--- config.mk ---
export PLATFORM = asap7
export DESIGN_NAME = booth_r4_seq_mul
export DESIGN_NICKNAME = d
export VERILOG_FILES = /design/src/rtl/booth_r4_seq_mul.sv
export SDC_FILE = /design/constraint.sdc
export NUM_CORES = 1
export LEC_CHECK = 0
export ABC_AREA = 1
export BUFFER_PORTS_ARGS = -buffer_cell BUFx2_ASAP7_75t_R
export CORE_ASPECT_RATIO = 2
export CORE_MARGIN = 1.2
export CORE_UTILIZATION = 65
export CORNER = TC
export DETAILED_ROUTE_END_ITERATION = 10
export GPL_ROUTABILITY_DRIVEN = 0
export PLACE_DENSITY = 0.83
export SETUP_SLACK_MARGIN = 15.0
export SLEW_MARGIN = 20
export SYNTH_ARGS = -nofsm -noshare
export SYNTH_HDL_FRONTEND = slang
export SYNTH_SLANG_ARGS = --single-unit
--- constraint.sdc ---
# times in ps, capacitances in fF
create_clock -name clock -period 1805 [get_ports clock]
set_clock_uncertainty 5 [all_clocks]
set_input_delay 180.5 -clock clock [delete_from_list [all_inputs] [get_ports clock]]
set_output_delay 180.5 -clock clock [all_outputs]
set_load 0.5 [all_outputs]
--- src/rtl/booth_r4_seq_mul.sv ---
// Sequential radix-4 Booth multiplier: one recoded multiplier digit per clock, start/done handshake.
// Optional build macro BOOTH_EARLY_EXIT_EN finishes as soon as all remaining digits are zero.
module booth_r4_seq_mul #(
  parameter int WIDTH = 32
) (
  input  logic               clock,
  input  logic               clear,
  input  logic               start,
  input  logic               is_signed,
  input  logic [WIDTH-1:0]   a,
  input  logic [WIDTH-1:0]   b,
  output logic               busy,
  output logic               done,
  output logic [2*WIDTH-1:0] z
);

  localparam int E  = WIDTH + 2;
  localparam int N  = E / 2;
  localparam int AW = 2 * WIDTH + 4;
  localparam int KW = $clog2(N + 1);

  typedef enum logic [0:0] {IDLE = 1'b0, RUN = 1'b1} state_t;

  state_t          state_r;
  logic [E:0]      a_sh_r;    // {a_e, 1'b0}, shifted right two bits per step
  logic [AW-1:0]   bm_r;      // extended multiplicand, pre-shifted by 2k
  logic [AW-1:0]   acc_r;
  logic [KW-1:0]   k_r;

  logic [2:0]      triple_s;
  logic [AW-1:0]   pp_s;
  logic [AW-1:0]   acc_next_s;
  logic            last_s;
  logic            finish_s;
  logic [E-1:0]    a_ext_s;
  logic [AW-1:0]   b_ext_s;

  // Operand extension for the accept edge.
  always_comb begin
    a_ext_s = '0;
    b_ext_s = '0;
    if (is_signed) begin
      a_ext_s = {{2{a[WIDTH-1]}}, a};
      b_ext_s = {{(AW-WIDTH){b[WIDTH-1]}}, b};
    end else begin
      a_ext_s = {2'b00, a};
      b_ext_s = {{(AW-WIDTH){1'b0}}, b};
    end
  end

  // Booth digit recoding and accumulation for the current step.
  always_comb begin
    triple_s = a_sh_r[2:0];
    pp_s     = '0;
    case (triple_s)
      3'b000, 3'b111: pp_s = '0;
      3'b001, 3'b010: pp_s = bm_r;
      3'b011:         pp_s = bm_r << 1;
      3'b100:         pp_s = -(bm_r << 1);
      3'b101, 3'b110: pp_s = -bm_r;
      default:        pp_s = '0;
    endcase
    acc_next_s = acc_r + pp_s;
    last_s     = (k_r == KW'(N - 1));
`ifdef BOOTH_EARLY_EXIT_EN
    // Remaining multiplier bits all equal means every later digit recodes to zero.
    finish_s = last_s | (&a_sh_r[E:2]) | ~(|a_sh_r[E:2]);
`else
    finish_s = last_s;
`endif
  end

  // Control FSM, datapath registers and registered outputs.
  always_ff @(posedge clock or posedge clear) begin
    if (clear) begin
      state_r <= IDLE;
      a_sh_r  <= '0;
      bm_r    <= '0;
      acc_r   <= '0;
      k_r     <= '0;
      busy    <= 1'b0;
      done    <= 1'b0;
      z       <= '0;
    end else begin
      case (state_r)
        IDLE: begin
          done <= 1'b0;
          if (start) begin
            a_sh_r  <= {a_ext_s, 1'b0};
            bm_r    <= b_ext_s;
            acc_r   <= '0;
            k_r     <= '0;
            busy    <= 1'b1;
            state_r <= RUN;
          end else begin
            busy    <= 1'b0;
            state_r <= IDLE;
          end
        end
        RUN: begin
          acc_r  <= acc_next_s;
          a_sh_r <= {a_sh_r[E], a_sh_r[E], a_sh_r[E:2]};
          bm_r   <= bm_r << 2;
          k_r    <= k_r + KW'(1);
          if (finish_s) begin
            z       <= acc_next_s[2*WIDTH-1:0];
            busy    <= 1'b0;
            done    <= 1'b1;
            state_r <= IDLE;
          end else begin
            busy    <= 1'b1;
            done    <= 1'b0;
            state_r <= RUN;
          end
        end
        default: begin
          state_r <= IDLE;
          busy    <= 1'b0;
          done    <= 1'b0;
        end
      endcase
    end
  end

endmodule
--- asap7_excerpts/config.mk ---
# Excerpt of asap7/config.mk
# The design's config.mk overrides what is set with ?=.
export DONT_USE_CELLS          = *x1p*_ASAP7* *xp*_ASAP7*
export DONT_USE_CELLS          += SDF* ICG*
export IO_PLACER_H             ?= M4
export IO_PLACER_V             ?= M5
export MIN_ROUTING_LAYER       ?= M2
export MIN_CLK_ROUTING_LAYER   ?= M4
export MAX_ROUTING_LAYER       ?= M7
--- asap7_excerpts/tech.lef ---
# Excerpt of asap7/lef/asap7_tech_1x_201209.lef
LAYER M2
  TYPE ROUTING ;
  DIRECTION HORIZONTAL ;
  WIDTH 0.018 ;
  PITCH 0.045 0.036 ;
END M2
LAYER M3
  TYPE ROUTING ;
  DIRECTION VERTICAL ;
  PITCH 0.036 ;
  WIDTH 0.018 ;
END M3
LAYER M4
  TYPE ROUTING ;
  DIRECTION HORIZONTAL ;
  PITCH 0.048 ;
  WIDTH 0.024 ;
END M4
LAYER M5
  TYPE ROUTING ;
  DIRECTION VERTICAL ;
  PITCH 0.048 ;
  WIDTH 0.024 ;
END M5
LAYER M6
  TYPE ROUTING ;
  DIRECTION HORIZONTAL ;
  PITCH 0.064 ;
  WIDTH 0.032 ;
END M6
LAYER M7
  TYPE ROUTING ;
  DIRECTION VERTICAL ;
  PITCH 0.064 ;
  WIDTH 0.032 ;
  TYPE ROUTING ;
  DIRECTION VERTICAL ;
END M7
# Excerpt of asap7/lef/asap7sc7p5t_28_R_1x_220121a.lef
SITE asap7sc7p5t
  CLASS CORE ;
  SIZE 0.054 BY 0.270 ;
END asap7sc7p5t
--- asap7_excerpts/setRC.tcl ---
# Excerpt of asap7/setRC.tcl
# kohm/um and fF/um, for estimates until the routed wires are extracted.
set_layer_rc -layer M2 -resistance 4.62311E-02 -capacitance 1.84542E-01
set_layer_rc -layer M3 -resistance 3.63251E-02 -capacitance 1.53955E-01
set_layer_rc -layer M4 -resistance 2.03083E-02 -capacitance 1.89434E-01
set_layer_rc -layer M5 -resistance 1.93005E-02 -capacitance 1.71593E-01
set_layer_rc -layer M6 -resistance 1.18619E-02 -capacitance 1.76146E-01
set_layer_rc -layer M7 -resistance 1.25311E-02 -capacitance 1.47030E-01
set_wire_rc -signal -resistance 3.23151E-02 -capacitance 1.73323E-01
set_wire_rc -clock -resistance 5.13971E-02 -capacitance 1.44549E-01
--- asap7_excerpts/cells.lib ---
/* Parts of the Liberty data used for synthesis and timing (excerpt, values as in the source).
   Cells: for some kinds of gate, the type with the most instances after synthesis of the first run.
   It also covers part of the worst setup path after synthesis of the first run. Some of that path's
   arcs have their delay table, in full. Where several tables fit an arc's edges, the slowest sets
   its delay; tables that set no delay on this path are left out. All files have the units and
   conditions of the first. Everything else is left out. */
/* asap7/lib/NLDM/asap7sc7p5t_AO_RVT_TT_nldm_211120.lib.gz */
library (asap7sc7p5t_AO_RVT_TT_nldm_211120) {
  delay_model : table_lookup;
  capacitive_load_unit (1,ff);
  leakage_power_unit : "1pW";
  time_unit : "1ps";
  voltage_unit : "1V";
  nom_temperature : 25;
  nom_voltage : 0.7;
  operating_conditions (PVT_0P7V_25C) {
    process : 1;
    temperature : 25;
    voltage : 0.7;
  }
  cell (AOI21x1_ASAP7_75t_R) {
    area : 0.11664;
    leakage_power () {
      value : 126.959;
    }
    pin (Y) {
      direction : output;
      function : "(!A1 * !B) + (!A2 * !B)";
      max_capacitance : 23.04;
    }
    pin (A1) {
      direction : input;
      capacitance : 1.11252;
    }
    pin (A2) {
      direction : input;
      capacitance : 0.963289;
    }
    pin (B) {
      direction : input;
      capacitance : 1.13437;
    }
  }
}
/* asap7/lib/NLDM/asap7sc7p5t_INVBUF_RVT_TT_nldm_220122.lib.gz */
library (asap7sc7p5t_INVBUF_RVT_TT_nldm_211120) {
  lu_table_template (delay_template_7x7_x1) {
    variable_1 : input_net_transition;
    variable_2 : total_output_net_capacitance;
  }
  cell (INVx1_ASAP7_75t_R) {
    area : 0.04374;
    leakage_power () {
      value : 51.1588;
    }
    pin (Y) {
      direction : output;
      function : "!A";
      max_capacitance : 46.08;
    }
    pin (A) {
      direction : input;
      capacitance : 0.619928;
    }
  }
  cell (INVx2_ASAP7_75t_R) {
    area : 0.05832;
    pin (Y) {
      direction : output;
      function : "!A";
      max_capacitance : 92.16;
      timing () {
        related_pin : "A";
        timing_sense : negative_unate;
        timing_type : combinational;
        cell_fall (delay_template_7x7_x1) {
          index_1 ("5, 10, 20, 40, 80, 160, 320");
          index_2 ("1.44, 2.88, 5.76, 11.52, 23.04, 46.08, 92.16");
          values ( \
            "5.72438, 8.12161, 12.8499, 22.1735, 40.862, 78.2716, 153.012", \
            "7.30973, 9.83937, 14.5092, 23.8839, 42.5137, 79.938, 154.639", \
            "9.59509, 12.9774, 18.1067, 27.4291, 46.1422, 83.5147, 158.124", \
            "12.5998, 17.2747, 24.2315, 34.7631, 53.3924, 90.5851, 165.239", \
            "16.4394, 22.9061, 32.6405, 46.77, 67.9027, 104.956, 179.416", \
            "21.1929, 30.1373, 43.4081, 62.7872, 91.71, 134.283, 208.809", \
            "26.7563, 38.9331, 57.5861, 84.5454, 124.127, 182.486, 267.653" \
          );
        }
      }
    }
    pin (A) {
      direction : input;
      capacitance : 1.19281;
    }
  }
}
/* asap7/lib/NLDM/asap7sc7p5t_SEQ_RVT_TT_nldm_220123.lib */
library (asap7sc7p5t_SEQ_RVT_TT_nldm_220123) {
  cell (DFFASRHQNx1_ASAP7_75t_R) {
    area : 0.37908;
    leakage_power () {
      value : 288.555;
    }
    pin (QN) {
      direction : output;
      function : "IQN";
      max_capacitance : 46.08;
    }
    pin (CLK) {
      direction : input;
      capacitance : 0.462899;
    }
    pin (D) {
      direction : input;
      capacitance : 0.561679;
    }
    pin (RESETN) {
      direction : input;
      capacitance : 0.73979;
    }
    pin (SETN) {
      direction : input;
      capacitance : 1.07945;
    }
    ff (IQN,IQNN) {
      clear : "!SETN";
      clocked_on : "CLK";
      next_state : "!D";
      preset : "!RESETN";
    }
  }
}
/* asap7/lib/NLDM/asap7sc7p5t_SIMPLE_RVT_TT_nldm_211120.lib.gz */
library (asap7sc7p5t_SIMPLE_RVT_TT_nldm_211120) {
  lu_table_template (delay_template_7x7_x1) {
    variable_1 : input_net_transition;
    variable_2 : total_output_net_capacitance;
  }
  cell (NAND2x1_ASAP7_75t_R) {
    area : 0.08748;
    leakage_power () {
      value : 91.2355;
    }
    pin (Y) {
      direction : output;
      function : "(!A) + (!B)";
      max_capacitance : 46.08;
    }
    pin (A) {
      direction : input;
      capacitance : 0.990183;
    }
    pin (B) {
      direction : input;
      capacitance : 0.990331;
    }
  }
  cell (NOR2x1_ASAP7_75t_R) {
    area : 0.08748;
    leakage_power () {
      value : 82.0628;
    }
    pin (Y) {
      direction : output;
      function : "(!A * !B)";
      max_capacitance : 46.08;
    }
    pin (A) {
      direction : input;
      capacitance : 1.00136;
    }
    pin (B) {
      direction : input;
      capacitance : 1.01718;
    }
  }
  cell (XOR2x2_ASAP7_75t_R) {
    area : 0.16038;
    pin (Y) {
      direction : output;
      function : "(A * !B) + (!A * B)";
      max_capacitance : 92.16;
      timing () {
        related_pin : "A";
        timing_sense : negative_unate;
        timing_type : combinational;
        when : "B";
        cell_rise (delay_template_7x7_x1) {
          index_1 ("5, 10, 20, 40, 80, 160, 320");
          index_2 ("1.44, 2.88, 5.76, 11.52, 23.04, 46.08, 92.16");
          values ( \
            "32.1664, 35.9781, 42.4961, 54.3811, 77.389, 123.055, 214.219", \
            "33.7981, 37.603, 44.1245, 56.008, 79.0165, 124.686, 215.851", \
            "37.0541, 40.8184, 47.3287, 59.2474, 82.2672, 127.932, 219.091", \
            "42.2355, 46.0374, 52.5525, 64.4496, 87.4534, 133.127, 224.293", \
            "49.7168, 53.4988, 60.0022, 71.8853, 94.9062, 140.581, 231.742", \
            "60.4818, 64.2792, 70.7983, 82.6947, 105.759, 151.316, 242.581", \
            "75.8531, 79.6903, 86.2592, 98.2232, 121.258, 166.924, 257.978" \
          );
        }
      }
    }
    pin (A) {
      direction : input;
      capacitance : 0.920837;
    }
    pin (B) {
      direction : input;
      capacitance : 0.972031;
    }
  }
}
The excerpt's cells in the synthesized netlist of the first run
{"cell": "INVx1", "count": 475, "area_um2": 20.776}
{"cell": "NAND2x1", "count": 430, "area_um2": 37.616}
{"cell": "NOR2x1", "count": 350, "area_um2": 30.618}
{"cell": "DFFASRHQNx1", "count": 234, "area_um2": 88.705}
{"cell": "AOI21x1", "count": 203, "area_um2": 23.678}
{"cell": "XOR2x2", "count": 139, "area_um2": 22.293}
{"cell": "INVx2", "count": 5, "area_um2": 0.292}
{"cell": "other types (30)", "count": 885, "area_um2": 100.777}
{"cell": "all cells", "count": 2721, "area_um2": 324.755}

Worst setup path after synthesis of the first run, arc by arc
OpenSTA, ideal clock, no wires.
{"block": "synth_launch", "kind": "flip-flop to flip-flop", "launch_clock_arrival_ps": 0.0}
{"cell": "DFFASRHQNx1", "pins": "CLK->QN", "edges": "rise->fall", "input_transition_ps": 0.0, "output_load_fF": 4.31, "cell_delay_ps": 72.1}
{"cell": "NAND2x1", "pins": "A->Y", "edges": "fall->rise", "input_transition_ps": 47.2, "output_load_fF": 3.00, "cell_delay_ps": 34.8}
{"cell": "NOR2x2", "pins": "B->Y", "edges": "rise->fall", "input_transition_ps": 40.3, "output_load_fF": 7.16, "cell_delay_ps": 28.9}
{"cell": "NAND2x2", "pins": "A->Y", "edges": "fall->rise", "input_transition_ps": 34.2, "output_load_fF": 8.94, "cell_delay_ps": 36.3}
{"cell": "NOR2x1", "pins": "B->Y", "edges": "rise->fall", "input_transition_ps": 49.3, "output_load_fF": 2.80, "cell_delay_ps": 27.8}
{"cell": "NAND2x1", "pins": "A->Y", "edges": "fall->rise", "input_transition_ps": 30.2, "output_load_fF": 1.80, "cell_delay_ps": 23.7}
{"cell": "NOR2x1", "pins": "A->Y", "edges": "rise->fall", "input_transition_ps": 26.8, "output_load_fF": 0.92, "cell_delay_ps": 16.0}
{"cell": "XOR2x2", "pins": "A->Y", "edges": "fall->rise", "input_transition_ps": 15.9, "output_load_fF": 1.98, "cell_delay_ps": 37.1}
{"cell": "NAND2x1", "pins": "B->Y", "edges": "rise->fall", "input_transition_ps": 15.4, "output_load_fF": 2.16, "cell_delay_ps": 14.0}
{"cell": "NAND2x1", "pins": "A->Y", "edges": "fall->rise", "input_transition_ps": 21.0, "output_load_fF": 0.99, "cell_delay_ps": 17.2}
{"cell": "NAND2x1", "pins": "B->Y", "edges": "rise->fall", "input_transition_ps": 18.1, "output_load_fF": 3.34, "cell_delay_ps": 18.4}
{"cell": "NAND2x1", "pins": "B->Y", "edges": "fall->rise", "input_transition_ps": 25.2, "output_load_fF": 2.95, "cell_delay_ps": 24.8}
{"cell": "NOR2x1", "pins": "A->Y", "edges": "rise->fall", "input_transition_ps": 33.7, "output_load_fF": 3.80, "cell_delay_ps": 29.0}
{"cell": "NAND2x2", "pins": "A->Y", "edges": "fall->rise", "input_transition_ps": 34.8, "output_load_fF": 2.70, "cell_delay_ps": 23.1}
{"cell": "INVx1", "pins": "A->Y", "edges": "rise->fall", "input_transition_ps": 24.4, "output_load_fF": 2.10, "cell_delay_ps": 16.8}
{"cell": "NAND2x1", "pins": "B->Y", "edges": "fall->rise", "input_transition_ps": 19.4, "output_load_fF": 2.31, "cell_delay_ps": 20.1}
{"cell": "INVx2", "pins": "A->Y", "edges": "rise->fall", "input_transition_ps": 30.4, "output_load_fF": 3.09, "cell_delay_ps": 15.7}
{"cell": "NAND2x1", "pins": "B->Y", "edges": "fall->rise", "input_transition_ps": 17.2, "output_load_fF": 1.80, "cell_delay_ps": 17.2}
{"cell": "INVx1", "pins": "A->Y", "edges": "rise->fall", "input_transition_ps": 26.5, "output_load_fF": 1.78, "cell_delay_ps": 16.1}
{"cell": "AO21x1", "pins": "A2->Y", "edges": "fall->fall", "input_transition_ps": 18.1, "output_load_fF": 0.92, "cell_delay_ps": 23.6}
{"cell": "XOR2x2", "pins": "A->Y", "edges": "fall->fall", "input_transition_ps": 11.3, "output_load_fF": 1.91, "cell_delay_ps": 29.2}
{"cell": "OAI21x1", "pins": "A2->Y", "edges": "fall->rise", "input_transition_ps": 13.6, "output_load_fF": 0.56, "cell_delay_ps": 11.9}
{"block": "synth_capture", "arrival_ps": 554.0, "t_required_ps": 1771.7, "path_slack_ps": 1217.7}

==> results of run 1 <==
## area by class of cell
cell class	count	area, sq um
multi-input combinational	1910	207.7
tie	234	10.24
sequential	234	88.70
fill	2710	138.8
timing repair buffer	150	12.96
clock buffer	20	5.205
inverter	480	21.17
tap	232	6.765
clock inverter	4	0.6707
## flip-flops by register name, indices dropped and copies added, names as in the netlist
register,cells
a_sh_r,35
done,1
state_r,1
bm_r,64
k_r,5
acc_r,64
z,64
## cell usage in the layout (no fill, tap or decap), types with 7 or more instances in the layout
| cell type | n |
|---|---|
| OR3x1 | 10 |
| NAND2x1 | 430 |
| XOR2x2 | 139 |
| INVx2 | 7 |
| AND3x1 | 18 |
| OAI21x1 | 192 |
| OA21x2 | 19 |
| DFFASRHQNx1 | 234 |
| BUFx3 | 7 |
| OR2x2 | 10 |
| AO32x1 | 40 |
| INVx1 | 471 |
| AOI21x1 | 203 |
| BUFx16f | 13 |
| TIEHIx1 | 234 |
| NOR2x2 | 13 |
| AO21x1 | 144 |
| AO22x1 | 80 |
| AO221x1 | 34 |
| BUFx2 | 134 |
| NOR2x1 | 350 |
| AND2x2 | 53 |
| OAI22x1 | 39 |
| AOI22x1 | 11 |
| NOR3x1 | 20 |
| NAND3x1 | 64 |
| NAND2x2 | 19 |
## worst register-to-register path, stage by stage, from the launching register on
cell and delay (ps):
DFFASRHQNx1 56, BUFx3 48, INVx1 41, AND3x1 108, BUFx3 101, AOI21x1 74
INVx1 28, OAI21x1 22, NAND2x1 42, NOR2x1 31, NAND2x1 32, NOR2x1 34
NAND2x2 24, NOR2x1 19, INVx1 14, NAND2x1 11, OAI21x1 14, NAND2x1 17
OAI21x1 15
## worst max-delay path by stage
| stage | startpoint | end | slack (ps) | depth (start not counted) |
|---|---|---|---|---|
| after global placement | a_sh_r[2]$_DFFE_PP0P_ | z[62]$_DFFE_PP0P_ | 1086 | 18 |
| final | a_sh_r[2]$_DFFE_PP0P_ | acc_r[62]$_DFFE_PP0P_ | 1042 | 18 |
| after global routing | a_sh_r[2]$_DFFE_PP0P_ | z[62]$_DFFE_PP0P_ | 1029 | 18 |
| after CTS | a_sh_r[2]$_DFFE_PP0P_ | acc_r[62]$_DFFE_PP0P_ | 1069 | 18 |
| after detailed placement | a_sh_r[2]$_DFFE_PP0P_ | z[62]$_DFFE_PP0P_ | 1075 | 18 |
| after floorplan | clear | a_sh_r[0]$_DFFE_PP0P_ | 975 | 1 |
## layer usage
| layer | wire length (um) | vias to the layer above | GRT usage [%] |
|---|---|---|---|
| M1 | - | 9135 | - |
| M2 | 2017 | 13458 | 26.12 |
| M3 | 5014 | 1640 | 40.80 |
| M4 | 654 | 332 | 1.886 |
| M5 | 910 | 2 | 10.86 |
| M6 | 0 | 2 | 0 |
| M7 | 16 | - | 0.2694 |
## kinds of logic after synthesis
group	after synthesis
and+or+nand+nor	993
adders and majority gates	6
other	1
AOI/OAI and AO/OA	765
xor gates and xnor gates	146
DFF	234
buffers and inverters	576
## metrics by stage
step / setup slack, ps / utilization, % / hold slack (ps)
floorplan: 975.3 / - / 49.30
global placement: 1086 / 70.23 / 50.65
detailed placement: 1075 / 70.32 / 52.50
CTS: 1069 / 71.51 / 51.89
global route: 1029 / 71.80 / 53.10
finish: 1042 / 71.80 / 52.54
==> results.py, run 1 <==
metrics = {
    "synth": {
        "synth_cell_types": 37,
        "ys_seq_area_share_pct": 27.31,
        "synth_top_cells_by_count": "INVx1, NAND2x1, NOR2x1, DFFASRHQNx1, AOI21x1",
        "synth_seq_cells": 234,
        "post-synth-top-area-fraction_pct": 27.31,
        "syn_area_sq_um": 324.8,
        "synth_flop_cell": "DFFASRHQNx1",
        "synth_comb_area_leader": "simple AND/OR/NAND/NOR gates",
        "async_reset_ff_share_pct": 100.0,
        "synthCells": 2721,
        "synth_area_leaders": "DFFASRHQNx1, NAND2x1, NOR2x1",
        "synth_xor_area_share_pct": 7.215,
        "synth_fa_ha_area_share_pct": 0.2649,
        "synth-simple-area-share_pct": 29.24,
        "synth_compound_area_share_pct": 27.23,
        "yosysWarningCount": 1,
        "synth_top_area_cell": "DFFASRHQNx1",
        "avgSynthCellArea_sq_um": 0.1194,
        "yosys.cell_count.top_type": "INVx1",
    },
    "floorplanning": {
        "ioPinCount": 134,
        "rows": 116,
        "fp.dieW_um": 18.21,
        "die_h_um": 34.01,
        "die_area_sq_um": 619.2,
        "start_util_pct": 65.99,
        "core_sq_um": 492.2,
    },
    "global_routing": {
        "overflow": 0,
        "grt_pass1_wl_mm": 12.82,
        "grt_max_degree": 93,
        "grt_pass1_vias": 23435,
        "grt_usage_pct": 16.66,
    },
    "cts": {
        "cts.clk_slew.worst_paths_ps": 18,
        "cts_setup_buffers": 0,
        "clockBufferDepth": 3,
        "cts_made_buffers": 14,
        "cts_hold_buf": 0,
        "cts_tree": "done",
        "root_buffer": "BUFx8",
        "clock-sinks": 234,
        "clk_latency_ps": 90,
        "htree_levels": 1,
        "cts_resized": 0,
    },
    "layout": {
        "drive_above_1_share_pct": 14.81,
        "synthToLayoutAreaGrowth_pct": 8.817,
        "diodes": 0,
        "nNetsFinal": 3093,
        "fin_cells": 3264,
        "final_area_sq_um": 353.4,
    },
    "critical_path": {
        "critPathMaxStageDelay_ps": 108,
        "reg2reg_to": "acc_r[62]$_DFFE_PP0P_",
        "critPathSlowestCell": "AND3x1",
        "cp_num_buf_inv": 5,
        "critPathRequiredTime_ps": 1857,
        "r2r_setup_slack_ps": 1042,
        "cpLargestDelayFamily": "simple AND/OR/NAND/NOR gates",
        "reg2reg_from": "a_sh_r[2]$_DFFE_PP0P_",
        "end_kind": "flip-flop",
        "path_cells": "BUFx3, INVx1, AND3x1, BUFx3, AOI21x1, INVx1, OAI21x1, NAND2x1, NOR2x1, NAND2x1, NOR2x1, NAND2x2, NOR2x1, INVx1, NAND2x1, OAI21x1, NAND2x1, OAI21x1",
        "r2r_cells": 18,
        "worst-endpoint-arrival_ps": 815,
        "crit_path_frequent_cell": "NAND2x1",
        "critPathLaunchType": "flip-flop",
        "crit_type": "flip-flop to flip-flop",
        "worstPathMaxFanout": 45,
    },
    "drt": {
        "vias": 24569,
        "ant_nets": 0,
        "drc": 0,
        "first_iter_violations": 592,
        "vias_per_cell": 7.527,
        "wirelength_mm": 8.614,
        "dr.pass1.iters": 5,
        "detail_route.wl_per_cell_um": 2.639,
    },
    "flow_run": {
        "cap_violations": 0,
    },
    "sta": {
        "period_minus_slack_ps": 763.0,
        "relSlewSlack_pct": 19.76,
        "timing_worst_slew_pin_value_ps": 256.8,
        "final-hold-violation-count": 0,
        "period_share_pct": 42.27,
        "fmax_ghz": 1.311,
        "maxSlewViolCount": 0,
        "fin_tns_setup_ps": 0,
        "rsz0062_at_grt": "false",
        "setup-violations-final": 0,
    },
    "place": {
        "hpwl_mm": 7.116,
        "dpl_cell_area_sq_um": 346.1,
        "place_inst": 3236,
        "port_buffers": 133,
    },
    "min_path": {
        "hold_path.class": "flip-flop to flip-flop",
        "min-delay-start": "acc_r[1]$_DFFE_PP0P_",
        "min_to": "acc_r[1]$_DFFE_PP0P_",
        "holdPathStages": 1,
    },
    "outcome": {
        "status": "complete, no violations",
    },
}
Power of run 1 is left out: the tool's default activity adds up to more than one toggle a clock period on the data nets, which glitch-free logic cannot reach.
==> inputs of run 2 (changes only) <==
--- a/config.mk
+++ b/config.mk
@@ -9,11 +9,11 @@
 export BUFFER_PORTS_ARGS = -buffer_cell BUFx2_ASAP7_75t_R
 export CORE_ASPECT_RATIO = 2
 export CORE_MARGIN = 1.2
-export CORE_UTILIZATION = 65
+export CORE_UTILIZATION = 63
 export CORNER = TC
 export DETAILED_ROUTE_END_ITERATION = 10
 export GPL_ROUTABILITY_DRIVEN = 0
-export PLACE_DENSITY = 0.83
+export PLACE_DENSITY = 0.81
 export SETUP_SLACK_MARGIN = 15.0
 export SLEW_MARGIN = 20
 export SYNTH_ARGS = -nofsm -noshare
==> constraint.sdc (replaced) <==
# times in ps, capacitances in fF
create_clock -name clock -period 730 [get_ports clock]
set_clock_uncertainty 5 [all_clocks]
set_input_delay 73 -clock clock [delete_from_list [all_inputs] [get_ports clock]]
set_output_delay 73 -clock clock [all_outputs]
set_load 0.5 [all_outputs]
==> results.py, run 2 (synthesis results as in run 1) <==
metrics = {
    "place": {
        "hpwl_mm": 7.111,
        "port_buffers": 133,
        "place_ws_ps": 78.32,
    },
    "critical_path": {
        "r2r_setup_slack_ps": 63,
        "reg2reg_from": "bm_r[1]$_DFFE_PP0P_",
        "worstPathMaxFanout": 7,
        "end_kind": "flip-flop",
        "critPathLaunchType": "flip-flop",
        "r2r_cells": 21,
        "worst-endpoint-arrival_ps": 721,
        "critPathRequiredTime_ps": 784,
        "crit_type": "flip-flop to flip-flop",
        "reg2reg_to": "z[47]$_DFFE_PP0P_",
    },
    "sta": {
        "rsz0062_at_grt": "false",
        "setup_ws_ps": 62.90,
        "fin_tns_setup_ps": 0,
        "maxSlewViolCount": 0,
        "timing_worst_slew_pin_value_ps": 247.6,
        "setup-violations-final": 0,
        "hold_ws_ps": 5.075,
        "fmax_ghz": 1.499,
        "period_minus_slack_ps": 667.1,
        "relSlewSlack_pct": 22.63,
        "period_share_pct": 91.38,
        "final-hold-violation-count": 0,
    },
    "drt": {
        "wirelength_mm": 8.585,
        "detail_route.wl_per_cell_um": 2.623,
        "first_iter_violations": 592,
        "vias": 24397,
        "drc": 0,
        "vias_per_cell": 7.454,
        "dr.pass1.iters": 7,
        "ant_nets": 0,
    },
    "cts": {
        "cts_made_buffers": 13,
        "htree_levels": 1,
        "cts_resized": 0,
        "cts_tree": "done",
        "clk_latency_ps": 87,
        "cts_setup_buffers": 0,
        "cts.clk_slew.worst_paths_ps": 19,
        "root_buffer": "BUFx8",
        "clockBufferDepth": 3,
        "clock-sinks": 234,
    },
    "floorplanning": {
        "die_area_sq_um": 636.8,
        "start_util_pct": 63.77,
        "die_h_um": 34.51,
        "fp.dieW_um": 18.45,
        "core_sq_um": 509.3,
        "rows": 118,
        "ioPinCount": 134,
    },
    "layout": {
        "final_common_cell": "INVx1",
        "nFillCells": 2855,
        "diodes": 0,
        "synthToLayoutAreaGrowth_pct": 8.620,
        "seq_area_sq_um": 88.70,
        "nNetsFinal": 3099,
        "multi_input_area_sq_um": 207.7,
        "top_regs": "acc_r (64), bm_r (64), z (64)",
        "layout_common_cells": "INVx1, NAND2x1, NOR2x1",
        "drive_above_1_share_pct": 14.95,
    },
    "min_path": {
        "min_to": "a_sh_r[34]$_DFFE_PP0P_",
        "min-delay-start": "is_signed",
        "holdPathStages": 2,
        "hold_path.class": "primary input to flip-flop",
    },
    "flow_run": {
        "cap_violations": 0,
    },
    "global_routing": {
        "overflow": 0,
        "grt_pass1_wl_mm": 12.79,
        "grt_pass1_vias": 23582,
        "grt_max_degree": 127,
        "grt_usage_pct": 15.96,
    },
    "outcome": {
        "status": "complete, no violations",
    },
}
## run 2: how the worst max path moves through the flow
stage                        start               endpoint  slack, ps  cells after the start
6_report       bm_r[1]$_DFFE_PP0P_      z[47]$_DFFE_PP0P_         63                     21
5_1_grt        bm_r[1]$_DFFE_PP0P_  acc_r[58]$_DFFE_PP0P_         42                     23
4_1_cts        bm_r[1]$_DFFE_PP0P_  acc_r[47]$_DFFE_PP0P_         74                     21
3_5_place_dp   bm_r[1]$_DFFE_PP0P_      z[47]$_DFFE_PP0P_         78                     21
3_3_place_gp   bm_r[1]$_DFFE_PP0P_  acc_r[58]$_DFFE_PP0P_         89                     23
2_1_floorplan  bm_r[2]$_DFFE_PP0P_  acc_r[47]$_DFFE_PP0P_        143                     21
## run 2: final cells by class
cell class	count	area share, %
Timing Repair Buffer	157	3.695
Sequential cell	234	25.15
Clock inverter	4	0.1199
Tap cell	236	1.951
Inverter	480	6.010
Clock buffer	18	1.302
Multi-Input combinational cell	1910	58.87
Tie cell	234	2.902
## run 2: repair_timing
item	CTS	global route
setup endpoints to repair	0	0
endpoints found under the hold margin	9	1
hold buffers	2	1
## run 2: stage by stage
stage | area (sq um) | std cells | utilization (%)
CTS | 351.8 | 3270 | 69.08
global placement | 346.6 | 3246 | 68.07
global route | 352.7 | 3273 | 69.27
floorplan | 335.0 | 2954 | -
detailed placement | 346.6 | 3246 | 68.07
finish | 352.7 | 3273 | 69.27
## run 2: critical path, cell delays in order (launching register included)
cell	delay, ps
DFFASRHQNx1	83
NAND2x2	35
NOR2x2	31
NAND2x2	39
NOR2x1	31
NAND2x1	29
NOR2x1	19
XOR2x2	40
NAND2x1	16
NAND2x1	22
NAND2x1	21
NAND2x1	34
NOR2x1	36
NAND2x2	26
INVx1	19
NAND2x1	23
INVx2	17
NAND2x1	21
INVx1	18
AO21x1	26
XOR2x2	30
AOI21x1	13
## run 2: metal layers
layer | wire length (um) | GRT usage [%] | share of wire [%] | vias up
M7 | 64 | 0.9996 | 0.75 | -
M6 | 1 | 0.02928 | 0.012 | 8
M5 | 762 | 8.698 | 8.9 | 8
M4 | 606 | 1.946 | 7.1 | 293
M3 | 5074 | 40.13 | 59 | 1466
M2 | 2076 | 24.89 | 24 | 13476
M1 | - | - | - | 9146
Power of run 2 is left out for the same reason.
==> inputs of run 3 (changes only) <==
--- a/config.mk
+++ b/config.mk
@@ -9,11 +9,12 @@
 export BUFFER_PORTS_ARGS = -buffer_cell BUFx2_ASAP7_75t_R
 export CORE_ASPECT_RATIO = 2
 export CORE_MARGIN = 1.2
-export CORE_UTILIZATION = 63
+export CORE_UTILIZATION = 64
 export CORNER = TC
+export CTS_BUF_LIST = BUFx4_ASAP7_75t_R BUFx8_ASAP7_75t_R
 export DETAILED_ROUTE_END_ITERATION = 10
 export GPL_ROUTABILITY_DRIVEN = 0
-export PLACE_DENSITY = 0.81
+export PLACE_DENSITY = 0.82
 export SETUP_SLACK_MARGIN = 15.0
 export SLEW_MARGIN = 20
 export SYNTH_ARGS = -nofsm -noshare
==> results.py, run 3 (synthesis results as in run 1) <==
metrics = {
    "cts": {
        "cts_setup_buffers": 0,
        "root_buffer": "BUFx8",
        "clk_latency_ps": 89,
        "htree_levels": 1,
        "cts_made_buffers": 26,
        "cts_tree": "done",
        "clock-sinks": 234,
        "cts.clk_slew.worst_paths_ps": 17,
        "clockBufferDepth": 3,
    },
    "floorplanning": {
        "core_sq_um": 501.5,
        "rows": 117,
        "die_h_um": 34.26,
        "start_util_pct": 64.75,
        "ioPinCount": 134,
        "die_area_sq_um": 627.8,
        "fp.dieW_um": 18.33,
    },
    "sta": {
        "timing_worst_slew_pin_value_ps": 235.9,
        "maxSlewViolCount": 0,
        "fmax_ghz": 1.499,
        "period_minus_slack_ps": 667.1,
        "setup-violations-final": 0,
        "fin_tns_setup_ps": 0,
        "final-hold-violation-count": 0,
        "relSlewSlack_pct": 26.29,
        "rsz0062_at_grt": "false",
        "period_share_pct": 91.39,
    },
    "drt": {
        "vias_per_cell": 7.487,
        "route.m3.wl_mm": 4.893,
        "detail_route.wl_per_cell_um": 2.585,
        "wirelength_mm": 8.525,
        "m2_length_mm": 2.013,
        "dr.pass1.iters": 5,
        "vias": 24691,
        "m4_length_um": 683,
        "ant_nets": 0,
        "first_iter_violations": 530,
        "drc": 0,
    },
    "min_path": {
        "holdPathStages": 2,
        "min_to": "a_sh_r[32]$_DFFE_PP0P_",
        "min-delay-start": "a[31]",
        "hold_path.class": "primary input to flip-flop",
    },
    "place": {
        "port_buffers": 133,
        "hpwl_mm": 7.092,
    },
    "critical_path": {
        "critPathLaunchType": "flip-flop",
        "worstPathMaxFanout": 7,
        "worst-endpoint-arrival_ps": 723,
        "reg2reg_from": "bm_r[2]$_DFFE_PP0P_",
        "r2r_cells": 21,
        "critPathRequiredTime_ps": 786,
        "end_kind": "flip-flop",
        "crit_type": "flip-flop to flip-flop",
        "reg2reg_to": "acc_r[47]$_DFFE_PP0P_",
        "r2r_setup_slack_ps": 63,
    },
    "layout": {
        "layout_common_cells": "INVx1, NAND2x1, NOR2x1",
        "drive_above_1_share_pct": 15.70,
        "diodes": 0,
        "final_common_cell": "INVx1",
        "synthToLayoutAreaGrowth_pct": 8.907,
        "top_regs": "acc_r (64), bm_r (64), z (64)",
        "nNetsFinal": 3114,
    },
    "global_routing": {
        "grt_pass1_wl_mm": 12.80,
        "grt_pass1_vias": 23634,
        "grt_usage_pct": 16.08,
        "grt_max_degree": 127,
        "overflow": 0,
    },
    "flow_run": {
        "cap_violations": 0,
    },
    "outcome": {
        "status": "complete, no violations",
    },
}
run 3: cell type report:
class                      instances  area (sq um)
multi-input combinational       1910         207.7
fill                            2802         147.8
sequential                       234         88.70
inverter                         480         21.20
timing repair buffer             159         12.26
tie                              234         10.24
tap                              234         6.823
clock buffer                      39         6.240
clock inverter                     8        0.5395
run 3: what timing repair did:
action                                 CTS  global route
setup endpoints to repair                0             0
resized for setup                        0             0
hold buffers                             4             0
endpoints found under the hold margin   35             0
run 3: stage by stage:
stage	setup slack [ps]	utilization, %	hold slack, ps	std cells	cell area (sq um)
2_1_floorplan	142.7	-	49.30	2954	335.0
3_3_place_gp	90.82	69.11	50.62	3247	346.6
3_5_place_dp	79.09	69.11	52.44	3247	346.6
4_1_cts	70.35	70.52	2.778	3298	353.7
5_1_grt	43.79	70.52	1.252	3298	353.7
6_report	62.88	70.52	7.469	3298	353.7
run 3: how the worst max path moves through the flow:
stage / start / to / slack, ps / cells after the start
final: bm_r[2]$_DFFE_PP0P_ / acc_r[47]$_DFFE_PP0P_ / 63 / 21
after detailed placement: bm_r[1]$_DFFE_PP0P_ / acc_r[47]$_DFFE_PP0P_ / 79 / 21
after global placement: bm_r[12]$_DFFE_PP0P_ / z[58]$_DFFE_PP0P_ / 91 / 23
after global routing: bm_r[1]$_DFFE_PP0P_ / acc_r[58]$_DFFE_PP0P_ / 44 / 23
after floorplan: bm_r[2]$_DFFE_PP0P_ / acc_r[47]$_DFFE_PP0P_ / 143 / 21
after CTS: bm_r[2]$_DFFE_PP0P_ / acc_r[47]$_DFFE_PP0P_ / 70 / 21
run 3: worst max-delay path: stages (launching register included):
cell,delay [ps]
DFFASRHQNx1,79
NAND2x1,39
NOR2x2,31
NAND2x2,39
NOR2x1,31
NAND2x1,28
NOR2x1,18
XOR2x2,38
NAND2x1,15
NAND2x1,22
NAND2x1,23
NAND2x1,34
NOR2x1,36
NAND2x2,27
INVx1,19
NAND2x1,22
INVx2,17
NAND2x1,23
INVx1,20
AO21x1,26
XOR2x2,31
OAI21x1,12
run 3: metal layers:
metal  vias to the layer above  track usage [%]  part of all wire, %
M1                        9189                -                    -
M2                       13474            25.30                   24
M3                        1668            39.30                   57
M4                         360            2.034                  8.0
M5                           0            10.68                   11
M6                           0                0                    0
M7                           -                0                    0
Power of run 3 is left out for the same reason.
